<file path="src/rtl/decoder_scan_n_if.sv">
// decoder_scan_n_if -- bundle of control inputs and registered outputs for
// decoder_scan_n.
//   enable    : 0 forces the block idle with all outputs low
//   mode      : 0 = DECODE, 1 = SCAN
//   sel       : decode index (DECODE) or load index (SCAN)
//   load      : single-cycle pulse loading sel into the scan position
//   dwell     : cycles-per-step minus one while scanning
//   D         : registered one-hot output, D[i] high when idx == i
//   idx       : currently decoded index
//   wrap      : one-cycle pulse when the scan position wraps to 0
//   dbg_state : current FSM state (0 = IDLE, 1 = DECODE, 2 = SCAN)
// Handshake: there is none. Inputs are sampled on every rising clk edge and
// every output is valid on every cycle; no valid/ready pair is involved.
interface decoder_scan_n_if #(
   parameter int N       = 3,
   parameter int DWELL_W = 4
);
   logic                enable;
   logic                mode;
   logic [N-1:0]        sel;
   logic                load;
   logic [DWELL_W-1:0]  dwell;
   logic [(1<<N)-1:0]   D;
   logic [N-1:0]        idx;
   logic                wrap;
   logic [1:0]          dbg_state;

   // slave: the decoder itself
   modport slave (
      input  enable, mode, sel, load, dwell,
      output D, idx, wrap, dbg_state
   );

   // master: whatever drives the decoder
   modport master (
      output enable, mode, sel, load, dwell,
      input  D, idx, wrap, dbg_state
   );
endinterface

</file>
<file path="src/rtl/decoder_scan_n.sv">
// decoder_scan_n -- one-hot decoder with an auto-scanning mode.
// Ports:
//   clk   : rising-edge clock
//   reset : asynchronous active-high reset
//   bus   : decoder_scan_n_if slave modport (enable, mode, sel, load, dwell
//           in; D, idx, wrap, dbg_state out)
// In DECODE the output is the one-hot of sel one cycle later. In SCAN an
// internal position steps through 0..2^N-1, holding each value for dwell+1
// cycles. idx doubles as the scan position, so it is held in IDLE and a scan
// entered from DECODE starts at the last decoded index. All outputs come
// straight from registers.
module decoder_scan_n #(
   parameter int N       = 3,
   parameter int DWELL_W = 4
) (
   input  logic             clk,
   input  logic             reset,
   decoder_scan_n_if.slave  bus
);

   localparam int W = 1 << N;

   typedef enum logic [1:0] {
      IDLE   = 2'd0,
      DECODE = 2'd1,
      SCAN   = 2'd2
   } state_t;

   state_t              state_q, state_d;
   logic [W-1:0]        d_q, d_d;
   logic [N-1:0]        idx_q, idx_d;
   logic [DWELL_W-1:0]  cnt_q, cnt_d;
   logic                wrap_q, wrap_d;

   always_comb begin
      if (!bus.enable)
         state_d = IDLE;
      else if (bus.mode)
         state_d = SCAN;
      else
         state_d = DECODE;

      d_d    = d_q;
      idx_d  = idx_q;
      cnt_d  = cnt_q;
      wrap_d = 1'b0;

      case (state_d)
         IDLE: begin
            // position and dwell count are frozen so a later scan resumes
            d_d = '0;
         end
         DECODE: begin
            idx_d = bus.sel;
            cnt_d = '0;
            d_d   = {{(W-1){1'b0}}, 1'b1} << bus.sel;
         end
         SCAN: begin
            if (state_q != SCAN) begin
               // Entry edge: present the held position without stepping, so
               // every step (including the first) lasts dwell+1 cycles.
               idx_d = idx_q;
            end else if (bus.load) begin
               idx_d = bus.sel;
               cnt_d = '0;
            end else if (cnt_q == bus.dwell) begin
               cnt_d  = '0;
               idx_d  = idx_q + 1'b1;
               wrap_d = (idx_q == {N{1'b1}});
            end else begin
               // equality compare only: a dwell lowered below the count is
               // reached after the counter rolls over
               cnt_d = cnt_q + 1'b1;
            end
            d_d = {{(W-1){1'b0}}, 1'b1} << idx_d;
         end
         default: begin
            d_d = '0;
         end
      endcase
   end

   always_ff @(posedge clk or posedge reset) begin
      if (reset) begin
         state_q <= IDLE;
         d_q     <= '0;
         idx_q   <= '0;
         cnt_q   <= '0;
         wrap_q  <= 1'b0;
      end else begin
         state_q <= state_d;
         d_q     <= d_d;
         idx_q   <= idx_d;
         cnt_q   <= cnt_d;
         wrap_q  <= wrap_d;
      end
   end

   assign bus.D         = d_q;
   assign bus.idx       = idx_q;
   assign bus.wrap      = wrap_q;
   assign bus.dbg_state = state_q;

endmodule

</file>
<file path="src/flat_wrapper.sv">
// flat-port wrapper written by rule: the top's interface ports become plain ports
module decoder_scan_n_flat 
#(
   parameter int N       = 3,
   parameter int DWELL_W = 4
)
  (clk, reset, bus_enable, bus_mode, bus_sel, bus_load, bus_dwell, bus_D, bus_idx, bus_wrap, bus_dbg_state);
  decoder_scan_n_if #(.N(N), .DWELL_W(DWELL_W)) bus_i ();
  input  logic clk;
  input  logic reset;
  input wire logic [$bits(bus_i.enable)-1:0] bus_enable;
  input wire logic [$bits(bus_i.mode)-1:0] bus_mode;
  input wire logic [$bits(bus_i.sel)-1:0] bus_sel;
  input wire logic [$bits(bus_i.load)-1:0] bus_load;
  input wire logic [$bits(bus_i.dwell)-1:0] bus_dwell;
  output wire logic [$bits(bus_i.D)-1:0] bus_D;
  output wire logic [$bits(bus_i.idx)-1:0] bus_idx;
  output wire logic [$bits(bus_i.wrap)-1:0] bus_wrap;
  output wire logic [$bits(bus_i.dbg_state)-1:0] bus_dbg_state;
  assign bus_i.enable = bus_enable;
  assign bus_i.mode = bus_mode;
  assign bus_i.sel = bus_sel;
  assign bus_i.load = bus_load;
  assign bus_i.dwell = bus_dwell;
  assign bus_D = bus_i.D;
  assign bus_idx = bus_i.idx;
  assign bus_wrap = bus_i.wrap;
  assign bus_dbg_state = bus_i.dbg_state;
  decoder_scan_n #(.N(N), .DWELL_W(DWELL_W)) u_core (.clk(clk), .reset(reset), .bus(bus_i));
endmodule
</file>
<file path="config.mk">
export PLATFORM = ihp-sg13g2
export DESIGN_NAME = decoder_scan_n_flat
export DESIGN_NICKNAME = d
export VERILOG_FILES = /design/src/rtl/decoder_scan_n_if.sv /design/src/rtl/decoder_scan_n.sv /design/src/flat_wrapper.sv
export SDC_FILE = /design/constraint.sdc
export NUM_CORES = 1
export LEC_CHECK = 0
export CAP_MARGIN = 20
export CORE_AREA = 22 22 85 88
export CTS_BUF_LIST = sg13g2_buf_16
export DETAILED_ROUTE_END_ITERATION = 6
export DIE_AREA = 0 0 107 110
export DONT_BUFFER_PORTS = 1
export GPL_TIMING_DRIVEN = 0
export PLACE_DENSITY = 0.65
export SYNTH_ARGS = -nofsm -noshare
export SYNTH_HDL_FRONTEND = slang
export SYNTH_SLANG_ARGS = --single-unit
</file>
<file path="constraint.sdc">
create_clock -name clk -period 1.3 [get_ports clk]
set_input_delay 0.065 -clock clk [delete_from_list [all_inputs] [get_ports clk]]
set_output_delay 0.065 -clock clk [all_outputs]
set_load 0.02 [all_outputs]
</file>
**Word level (Yosys, flattened, before mapping)**

Cells that the tools add are included.

- Add/subtract/negate cells: 2
- Multipliers: 0
- Div/mod/pow operators: 0
- $lt $le $gt $ge: 0
- Equality and inequality tests: 6
- Shift operators: 2
- Muxes and demuxes: 16
- Bitwise gates (word level): 0
- Reductions and logical operators: 2

Operators by type and width:

| kind | count |
|---|---|
| case mux 8 bit (2 select lines) | 1 |
| left shift 1 x 3 -> 8 bit, first input constant | 2 |
| two-way mux 3 bit | 4 |
| two-way mux 4 bit | 3 |
| case mux 4 bit (2 select lines) | 1 |
| case mux 3 bit (2 select lines) | 1 |
| adder 4 x 1 -> 4 bit, second input constant | 1 |
| equality test 4 bit | 1 |
| two-way mux 1 bit | 4 |
| two-way mux 2 bit | 2 |
| != test 2 bit, second input constant | 2 |
| adder 3 x 1 -> 3 bit, second input constant | 1 |
| equality test 3 bit, second input constant | 1 |
| equality test 2 x 1 -> 1 bit, second input constant | 1 |
| equality test 2 bit, second input constant | 1 |
| AND reduction 2 bit | 1 |
| nonzero test 2 bit | 1 |

- Register bits after elaboration: 18
- Latch bits: 0
- Bits in writable memories: 0
- Bits in read-only memories: 0
- Logic and storage cells: 33
- Memories: 0

**Longest topological paths before layout**

Gate-level depths: netlist of the first run.

- Depth in word-level cells: 7
- Gate-level depth with buffers: 9
- Depth with buffers taken out: 7

**Least setup slack after synthesis of the first run**

No wires, ideal clock.

- Path kind: register to register
- Start point: reg u_core.cnt_q[0]
- End point: reg u_core.d_q[7] (netlist: u_core.bus.D[7])
- Setup time: 0.118 ns
- Arrival time: 1.057 ns
- Required time: 1.182 ns
- Setup slack: 0.125 ns
- Stages on the path, launching flop included: 9
- Buffers on the path: 2
- Clock period less this slack: 1.175 ns
- Cells stage by stage: dfrbpq_1 -> buf_8 -> xor2_1 -> nor4_2 -> buf_8 -> a21oi_2 -> or2_1 -> nor4_2 -> nor2b_2

- Word-level cells in the longest chain between the ends: 7

Ends and longest elaborated chain:

| item | RTL line | text |
|---|---|---|
| from (decl) | decoder_scan_n.sv:32 | `logic [DWELL_W-1:0] cnt_q, cnt_d;` |
| from (signal assigned) | decoder_scan_n.sv:94 | `cnt_q <= cnt_d;` |
| equality test 4 bit | decoder_scan_n.sv:66 | `end else if (cnt_q == bus.dwell) begin` |
| two-way mux 3 bit | decoder_scan_n.sv:66 |  |
| two-way mux 3 bit | decoder_scan_n.sv:63 | `end else if (bus.load) begin` |
| two-way mux 3 bit | decoder_scan_n.sv:59 | `if (state_q != SCAN) begin` |
| two-way mux 3 bit | decoder_scan_n.sv:48 | `case (state_d)` |
| left shift 1 x 3 -> 8 bit | decoder_scan_n.sv:75 | `d_d = {{(W-1){1'b0}}, 1'b1} << idx_d;` |
| case mux 8 bit (2 select lines) | decoder_scan_n.sv:48 |  |
| net u_core.d_d[7] | decoder_scan_n.sv:30 | `logic [W-1:0] d_q, d_d;` |
| to (signal assigned) | decoder_scan_n.sv:86 | `d_q <= '0;` |
| to (signal assigned) | decoder_scan_n.sv:92 | `d_q <= d_d;` |
| to (decl) | decoder_scan_n.sv:30 |  |

The timed path passes the listed nets, and every way through them passes these cells. The select of a mux whose other input is x is not followed.
A chain may end at the register's enable or synchronous reset.

**Final worst setup path of the first run**

- Start point: reg u_core.cnt_q[0]
- End point: reg u_core.d_q[5] (netlist: u_core.bus.D[5])

The elaborated chain is that of the path after synthesis.

==> out/qor.csv, run 1 <==
metric,value,unit
FF-to-FF path depth,9,
IO Count,26,
synth warn,1,
RSZ-0062 raised after global routing,yes,
worst hold path type,in -> reg,
top_reg_cell synth,dfrbpq_1,
Fin Hold WS,5.24,ps
critical path type,reg -> reg,
htree depth,2,
crit-path max FO,8,
diodes inserted,0,
#FFs+latches synth,18,
synthesized area,1810,um^2
final RePlAce weighted congestion,0.518,
Starting DRT DRC Count,53,
first-pass GRT wire length,5310,um
reg-to-reg critical path endpoint,u_core.bus.D[5],
top-count cell post-synth,dfrbpq_1,
die area,11800,um^2
Setup Skew,0.641,ps
Initial Util,0.449,
max_cap viols,0,
placed cells,109,
die height,110,um
drt pass-1 iters,4,
register area,889,um^2
Power Density,769,nW/um^2
routed len/inst,26.8,um
CP Launch Type,flip-flop,
Die W,107,um
Max Freq,789,MHz
CP Capture Point,u_core.bus.D[5],
largest net degree at the start of global routing,9,
share of post-route cells with drive strength above 1,0.198,
CTS tree,built,
Layout Nets,138,
"antenna viol nets, final",0,
post-synthesis sequential area ratio,0.486,
final setup TNS,0,ps
Max VDD drop,4.37,mV
Root Driver,buf_16,
core area,4040,um^2
Pleak,131,nW
Clock Tree Buf Depth,2,
worst r2r src,u_core.cnt_q[0],
status,completed,
FF-to-FF setup slack,30,ps
post-route setup slack,32.9,ps
Site Rows,17,
"top cells by area, synth","dfrbpq_1 49%, o21ai_1 6.5%, and2_1 4.0%, buf_8 3.9%, nand3b_1 3.5%",
crit share post-route,0.975,
Routed WL,3370,um
vias in the first global route,833,
crit path from,u_core.cnt_q[0],
Sink Count,18,
remaining global-route overflow,0,
Post-Syn Area per Cell,17.3,um^2
max-fanout violation count,0,
footprint of the multi-input gates,856,um^2
pin slew with the least headroom to its limit,227,ps
"Clk Latency, worst-skew pair",130,ps
Total GRT Usage,0.0434,
top-area cell type share of the netlist area,0.486,
Yosys cell types,27,
Slew headroom,0.910,
Fillers,221,
Worst setup EP type,flip-flop,
Syn Nets,117,
via count,797,
# setup viols final,0,
Synth Instances,105,
final hold violations,0,
synth cell count leaders,"18 x dfrbpq_1, 13 x o21ai_1, 8 x and2_1, 7 x a21oi_1, 6 x nor2_1",
initial antenna violation count,0,
drt drc,0,
Layout area overhead,21.0,%
Slew Limit Fails,0,
vias per inst,6.33,
fin cells,126,
tap cells,0,
Port Buffers,0,
Required @ worst endpoint,1310,ps
DP HPWL,2500,um
Worst-path clk slew,20,ps
minimum clock period,1270,ps
dominant cell type by area after synthesis,dfrbpq_1,
Place WS,-178,ps
"Arr. time, crit path",1280,ps
number of buffers created by CTS,5,
## flip-flops by register name (all words and copies together), names as in the netlist
name and cells:
u_core.bus.wrap 1, u_core.bus.dbg_state 2, u_core.bus.idx 3, u_core.bus.D 8, u_core.cnt_q 4
## cells in the final DEF, fill, tap and decap left out, types with 4 or more instances in the layout
cell type and count:
and2_1 8, a21oi_1 6, nor2_1 6, dfrbpq_2 4, o21ai_1 13, buf_1 13, dfrbpq_1 14, nand3b_1 5
xor2_1 4, nand3_1 4, nor2b_1 5, buf_16 6, nand2_1 4, inv_1 6
## logic make-up (layout without fill, tap and decap cells)
logic type	after synthesis	in the layout	share of synthesized area
buffers and inverters	7	28	0.0511
AO/OA/AOI/OAI	26	26	0.144
XOR/XNOR	4	4	0.0320
AND/OR/NAND/NOR	50	50	0.286
flip-flops	18	18	0.486
## per-layer routing
layer   up-vias  global-route usage  wire [um]
Metal1      425                   -          -
Metal2      358               0.100       1630
Metal3       14              0.0755       1690
Metal4        0                   0         45
Metal5        -                   0          0
## power breakdown
group	switching [W]	internal [W]
Clock	0.000188	0.000563
Combinational	0.0000582	0.0000543
Sequential	0.0000380	0.000786
Total	0.000284	0.00140
## final cells by class
| type | instances | area share |
|---|---|---|
| multi-input combinational | 80 | 0.390 |
| sequential | 18 | 0.405 |
| clock buffer | 5 | 0.103 |
| clock inverter | 2 | 0.00496 |
| timing repair buffer | 16 | 0.0753 |
| buffer | 1 | 0.0108 |
| inverter | 4 | 0.00993 |
## how the worst min path moves through the flow
stage	startpoint	to	slack (ps)	cells after the start
floorplan	bus_mode	u_core.bus.dbg_state[0]	120	1
global placement	bus_mode	u_core.bus.dbg_state[0]	120	1
detailed placement	bus_mode	u_core.bus.dbg_state[0]	130	1
CTS	bus_enable	u_core.bus.idx[2]	2	1
global route	bus_enable	u_core.bus.idx[2]	2	1
finish	bus_enable	u_core.bus.idx[2]	5	1
## worst max-delay path, cell delays in order, from the launching register on
cell      delay (ps)
dfrbpq_2         180
xor2_1           110
nor4_2           210
buf_8            130
buf_16            70
a22oi_1           70
nor2b_2          120
buf_1             80
nor3_2            80
nor2b_1          100
## what timing repair did
item,in CTS,in global routing
endpoints found under the setup margin,10,10
pin swaps,5,11
hold buffers,1,0
setup buffers,13,2
hold endpoints to repair,1,0
resized for setup,8,5
## stage by stage
| stage | power, W | utilization | instance area, um^2 |
|---|---|---|---|
| final | 0.00169 | 0.543 | 2190 |
| after global routing | 0.00174 | 0.543 | 2190 |
| after CTS | 0.00170 | 0.541 | 2190 |
| after detailed placement | 0.000934 | 0.456 | 1840 |
| after global placement | 0.000930 | 0.449 | 1810 |
| after floorplan | 0.000906 | - | 1810 |
No activity file was read; power rests on OpenSTA's default activity.
==> run 2, diff against run 1 <==
ABC_AREA = 1   (was default)
PLACE_DENSITY = 0.6   (was 0.65)
==> run 2 against run 1 <==
Effect of this change:
- register-to-register slack better by 80 ps
- critical endpoint is now u_core.bus.D[0]
- largest cell class unchanged
- final cell count decreased by 6.3%
- core utilization decreased by 6.6 points
- sequential cell count unchanged
- clock power down 1%
- first-iteration DRC count fell by 21%
- total power increased by 0.25%
- sequential power is 1% higher
- via count fell by 18%
- die area stayed put
==> out/qor.csv, run 2 <==
metric,value,unit,change
Place WS,71.7,ps,+250 ps
post-route setup slack,114,ps,+81.6 ps
Required @ worst endpoint,1300,ps,about the same
fin util,0.477,,-0.0656
Root Driver,buf_16,,
vias per inst,5.57,,-12%
tap cells,0,,unchanged
Synth Instances,103,,-1.9%
first-pass GRT wire length,4620,um,-13%
max-fanout violation count,0,,unchanged
DP HPWL,2300,um,-8.2%
worst hold path type,in -> reg,,
Total GRT Usage,0.0382,,-0.00521
Post-Syn Area per Cell,15.6,um^2,-9.5%
largest net degree at the start of global routing,10,,+1
WP buf/inv,0,,-3
Worst-path clk slew,20,ps,about the same
Layout Nets,130,,-5.8%
Clock Tree Buf Depth,2,,unchanged
"Arr. time, crit path",1180,ps,-100 ps
pin slew with the least headroom to its limit,228,ps,+1.52 ps
footprint of the multi-input gates,662,um^2,-23%
most frequent cells in the layout,"15 x nand2_1, 14 x inv_1, 14 x dfrbpq_1, 9 x nor2_1",,
max_cap viols,0,,unchanged
critical path type,reg -> reg,,
synthesized area,1610,um^2,-11%
share of post-route cells with drive strength above 1,0.144,,-0.0543
Worst setup EP type,flip-flop,,
max reg flops,8,,unchanged
"Cell Area, Placed",1630,um^2,-11%
worst path cell trace,"xnor2_1, nand2_2, nor2_2, nand3_1, nand2_1, nand3_1, nand2_1, nand3_1, nor2b_1",,
dominant cell type by area after synthesis,dfrbpq_1,,
Pleak,143,nW,+8.8%
top-area cell type share of the netlist area,0.548,,+0.0615
crit share post-route,0.912,,-0.0627
core area,4040,um^2,unchanged
Syn Nets,115,,-1.7%
CTS tree,built,,
diodes inserted,0,,unchanged
final hold violations,0,,unchanged
"Clk Latency, worst-skew pair",130,ps,about the same
drt drc,0,,unchanged
Die W,107,um,unchanged
Crit path max-delay family,simple AND/OR/NAND/NOR gates,,
Initial Util,0.398,,-0.0503
number of buffers created by CTS,5,,unchanged
final RePlAce weighted congestion,0.473,,-8.8%
htree depth,2,,unchanged
Max Freq,843,MHz,+6.9%
slowest cell on the critical path,dfrbpq_2,,
register area,889,um^2,unchanged
Setup Skew,1.34,ps,+0.704 ps
Pwr Total,0.00169,W,+0.25%
"commonest non-fill, non-tap cell in the layout",nand2_1,,
Power Density,877,nW/um^2,+14%
IO Count,26,,unchanged
crit-path max FO,6,,-2
"top cells by area, synth","dfrbpq_1 55%, nand2_1 7.2%, a21oi_1 4.5%, nor2_1 4.5%, nor2b_1 4.5%",,
CP max stage delay,190,ps,-20 ps
post-synthesis sequential area ratio,0.548,,+0.0615
top-count cell post-synth,dfrbpq_1,,
Routed WL,2830,um,-16%
Starting DRT DRC Count,42,,-21%
Layout area overhead,19.8,%,
top_reg_cell synth,dfrbpq_1,,
fin area,1930,um^2,-12%
CP Launch Type,flip-flop,,
minimum clock period,1190,ps,-81.6 ps
Max VDD drop,3.87,mV,-11%
remaining global-route overflow,0,,unchanged
die height,110,um,unchanged
initial antenna violation count,0,,unchanged
vias in the first global route,710,,-15%
most frequent CP cell,nand3_1,,
RSZ-0062 raised after global routing,yes,,
# setup viols final,0,,unchanged
via count,657,,-18%
"antenna viol nets, final",0,,unchanged
Fillers,240,,+8.6%
status,completed,,
Sink Count,18,,unchanged
Port Buffers,0,,unchanged
Slew headroom,0.909,,about the same
die area,11800,um^2,unchanged
Site Rows,17,,unchanged
Slew Limit Fails,0,,unchanged
drt pass-1 iters,4,,unchanged
synth warn,1,,unchanged
Yosys cell types,18,,-33%
#FFs+latches synth,18,,unchanged
synth cell count leaders,"18 x dfrbpq_1, 16 x nand2_1, 12 x inv_1, 10 x nor2_1",,
routed len/inst,24.0,um,-10%
final setup TNS,0,ps,unchanged
-- run 2: cell types whose count changed in the layout (fill, tap and decap cells not counted), sizes merged, moves of 4 or more --
cell and change:
xnor2 +5, inv +9, nand2 +15, o21ai -11
nand3b -5, and2 -8, nor2 +5, xor2 -4
buf -9
-- run 2: worst reg2reg max path: cells and delay by family, from the launching register on --
kind / cells / stage delay, ps
flops: 1 / 190
simple gates: 8 / 770
xor+xnor: 1 / 100
-- run 2: logic make-up (layout without fill, tap and decap cells) --
group | after synthesis | in the layout | share of synthesized area
compound gates | 14 | 14 | 0.0833
xor+xnor | 5 | 5 | 0.0451
buf+inv | 13 | 28 | 0.0451
flops | 18 | 18 | 0.548
simple gates | 53 | 53 | 0.278
-- run 2: routing by layer --
metal   routed length [um]  up-vias  GRT usage  share of wire
Metal5                   0        -          0              0
Metal4                  29        0          0          0.010
Metal3                1100        7     0.0525           0.39
Metal2                1700      276      0.106           0.60
Metal1                   -      374          -              -
-- run 2: power by group --
| part | internal [W] | switching [W] |
|---|---|---|
| clock | 0.000563 | 0.000178 |
| sequential | 0.000799 | 0.0000357 |
| combinational | 0.0000540 | 0.0000623 |
-- run 2: what timing repair did --
| item | 4_1_cts | 5_1_grt |
|---|---|---|
| setup buffers | 0 | 4 |
| endpoints found under the setup margin | 0 | 10 |
| hold buffers | 1 | 0 |
| resized for setup | 0 | 6 |
| hold endpoints to repair | 1 | 0 |
-- run 2: final cells by class --
| class | instances | area share |
|---|---|---|
| Clock inverter | 2 | 0.00564 |
| Multi-Input combinational cell | 72 | 0.343 |
| Sequential cell | 18 | 0.461 |
| Timing Repair Buffer | 8 | 0.0348 |
| Inverter | 13 | 0.0376 |
| Clock buffer | 5 | 0.118 |
-- run 2: path summary, 6_finish.rpt --
kind,startpoint,end,slack [ps],cells after the start
setup / recovery,u_core.cnt_q[2],u_core.bus.D[0],110,9
hold / removal,bus_enable,u_core.bus.idx[0],10,1
setup reg to reg,u_core.cnt_q[2],u_core.bus.D[0],110,9
hold reg to reg,u_core.cnt_q[2],u_core.cnt_q[2],300,2
max in group asynchronous,reset,u_core.bus.dbg_state[0],710,3
min in group asynchronous,reset,u_core.cnt_q[3],300,2
-- run 2: through the flow --
stage / hold WS (ps) / cells
CTS: 8.62 / 114
global placement: 124 / 103
global route: 13.3 / 118
floorplan: 121 / 103
detailed placement: 123 / 106
finish: 11.6 / 118
==> run 3, diff against run 2 <==
CORE_AREA = default   (was 22 22 85 88)
CORE_MARGIN = 22   (was default)
CORE_UTILIZATION = 28   (was default)
DIE_AREA = default   (was 0 0 107 110)
PLACE_DENSITY = 0.44   (was 0.6)
==> run 3 against run 2 <==
Effect of this change:
- count of clock-buffer cells in the layout is the same
- cell area down 0.75%
- setup slack gained 21 ps
- global-route usage decreased by 0.35 points
- sequential cell count is the same
- total power grew 0.77%
- sequential share of layout area rose by 0.065 points
- via count grew 3.8%
- non-clock buffer count fell by 3
- hold slack better by 0.72 ps
- core utilization decreased by 12 points
- critical path depth increased by 1
- critical endpoint is now u_core.bus.D[1]
==> out/qor.csv, run 3 (synthesis results as in run 2) <==
metric,value,unit,change
P_int,0.00141,W,-0.28%
switching power total,0.000293,W,+6.1%
drt drc,0,,unchanged
Layout Nets,127,,-2.3%
Required @ worst endpoint,1310,ps,about the same
Flop pwr share,0.490,,-0.003
vias per inst,5.93,,+6.5%
Starting DRT DRC Count,74,,+76%
max_cap viols,0,,unchanged
core area,5410,um^2,+34%
Sink Count,18,,unchanged
tap cells,0,,unchanged
worst hold path type,in -> reg,,
crit share post-route,0.896,,-0.0160
most frequent cells in the layout,"17 x dfrbpq_1, 14 x inv_1, 14 x nand2_1, 10 x nor2_1, 8 x nor2b_1",,
"Arr. time, crit path",1170,ps,about the same
DP HPWL,2600,um,+13%
Power Density,891,nW/um^2,+1.5%
htree depth,2,,unchanged
number of buffers created by CTS,5,,unchanged
routed len/inst,28.4,um,+18%
critical path type,reg -> reg,,
Worst-path clk slew,20,ps,about the same
Comb power frac,0.067,,-0.002
Total GRT Usage,0.0347,,-0.00353
Pleak,226,nW,+59%
# setup viols final,0,,unchanged
pin slew with the least headroom to its limit,259,ps,+30.3 ps
Net Sw Frac,0.172,,+0.00869
final hold violations,0,,unchanged
fin area,1910,um^2,-0.75%
die height,120,um,+8.9%
Site Rows,19,,+2
Layout area overhead,18.9,%,
max reg flops,8,,unchanged
Root Driver,buf_16,,
IO Count,26,,unchanged
Initial Util,0.297,,-0.101
Max VDD drop,10.7,mV,+180%
Max Freq,859,MHz,+1.8%
crit-path max FO,5,,-1
initial antenna violation count,0,,unchanged
Fillers,364,,+52%
minimum clock period,1160,ps,-20.8 ps
Slew Limit Fails,0,,unchanged
CTS tree,built,,
Slew headroom,0.897,,-0.0121
final RePlAce weighted congestion,0.487,,+3.1%
Setup Skew,1.77,ps,+0.425 ps
largest net degree at the start of global routing,10,,unchanged
"commonest non-fill, non-tap cell in the layout",dfrbpq_1,,
via count,682,,+3.8%
Die W,120,um,+12%
Clock Tree Buf Depth,2,,unchanged
Worst setup EP type,flip-flop,,
first-pass GRT wire length,5080,um,+10%
diodes inserted,0,,unchanged
"Clk Latency, worst-skew pair",130,ps,about the same
max-fanout violation count,0,,unchanged
fin util,0.354,,-0.124
remaining global-route overflow,0,,unchanged
"Cell Area, Placed",1620,um^2,-0.45%
Routed WL,3270,um,+15%
share of post-route cells with drive strength above 1,0.139,,-0.00494
"antenna viol nets, final",0,,unchanged
status,completed,,
die area,14400,um^2,+22%
vias in the first global route,756,,+6.5%
clock share of power,0.443,,+0.005
CP Launch Type,flip-flop,,
drt pass-1 iters,4,,unchanged
Port Buffers,0,,unchanged
## run 3: worst max-delay path, cell delays in order (launching register included)
cell and delay [ps]:
dfrbpq_1 190, xnor2_1 110, nand2_2 80, nor2_2 110, nand3_1 110, nand2_1 60, nand3_1 80, nand2_1 60
nand3_1 90, buf_4 100, nor2b_1 60
## run 3: power by group through the flow
stage / logic, W / registers [W] / clock network, W
after floorplan: 0.0000875 / 0.000831 / 0
after global placement: 0.000103 / 0.000841 / 0
after detailed placement: 0.000107 / 0.000841 / 0
after CTS: 0.000110 / 0.000836 / 0.000768
after global routing: 0.000130 / 0.000841 / 0.000793
final: 0.000114 / 0.000835 / 0.000756
## run 3: worst paths after layout
path	from	to	slack, ps	cells after the start
worst min-delay path	bus_enable	u_core.bus.idx[0]	10	1
worst max register to register	u_core.cnt_q[0]	u_core.bus.D[1]	140	10
max in group asynchronous	reset	u_core.bus.idx[1]	560	3
worst max-delay path	u_core.cnt_q[0]	u_core.bus.D[1]	140	10
worst min register to register	u_core.cnt_q[2]	u_core.cnt_q[2]	310	2
min in group asynchronous	reset	u_core.bus.D[6]	150	1
## run 3: per-stage QoR
| step | power, W | setup TNS (ps) | worst slack, ps | std cells | hold slack (ps) |
|---|---|---|---|---|---|
| after floorplan | 0.000918 | 0 | 253 | 103 | 121 |
| after global placement | 0.000944 | 0 | 61.2 | 103 | 123 |
| after detailed placement | 0.000948 | 0 | 56.5 | 105 | 124 |
| after CTS | 0.00171 | 0 | 29.7 | 113 | 12.9 |
| after global routing | 0.00176 | -9.42 | -9.42 | 115 | 22.0 |
| final | 0.00171 | 0 | 135 | 115 | 12.3 |
## run 3: cell type report
type | instances | area (um^2) | area share
timing repair buffer | 5 | 52.6 | 0.0275
sequential | 18 | 884 | 0.462
clock buffer | 5 | 227 | 0.118
multi-input combinational | 72 | 668 | 0.349
clock inverter | 2 | 10.9 | 0.00569
inverter | 13 | 72.6 | 0.0379
## run 3: timing repair
item / in CTS / in global routing
gates resized for setup: 0 / 4
hold buffers: 1 / 0
setup buffers: 0 / 2
endpoints found under the hold margin: 1 / 0
endpoints found under the setup margin: 0 / 8
## run 3: per-layer routing
layer	up-vias	global-route usage	wire, um
Metal5	-	0	0
Metal4	0	0	58
Metal3	13	0.0584	1660
Metal2	300	0.0832	1550
Metal1	369	-	-
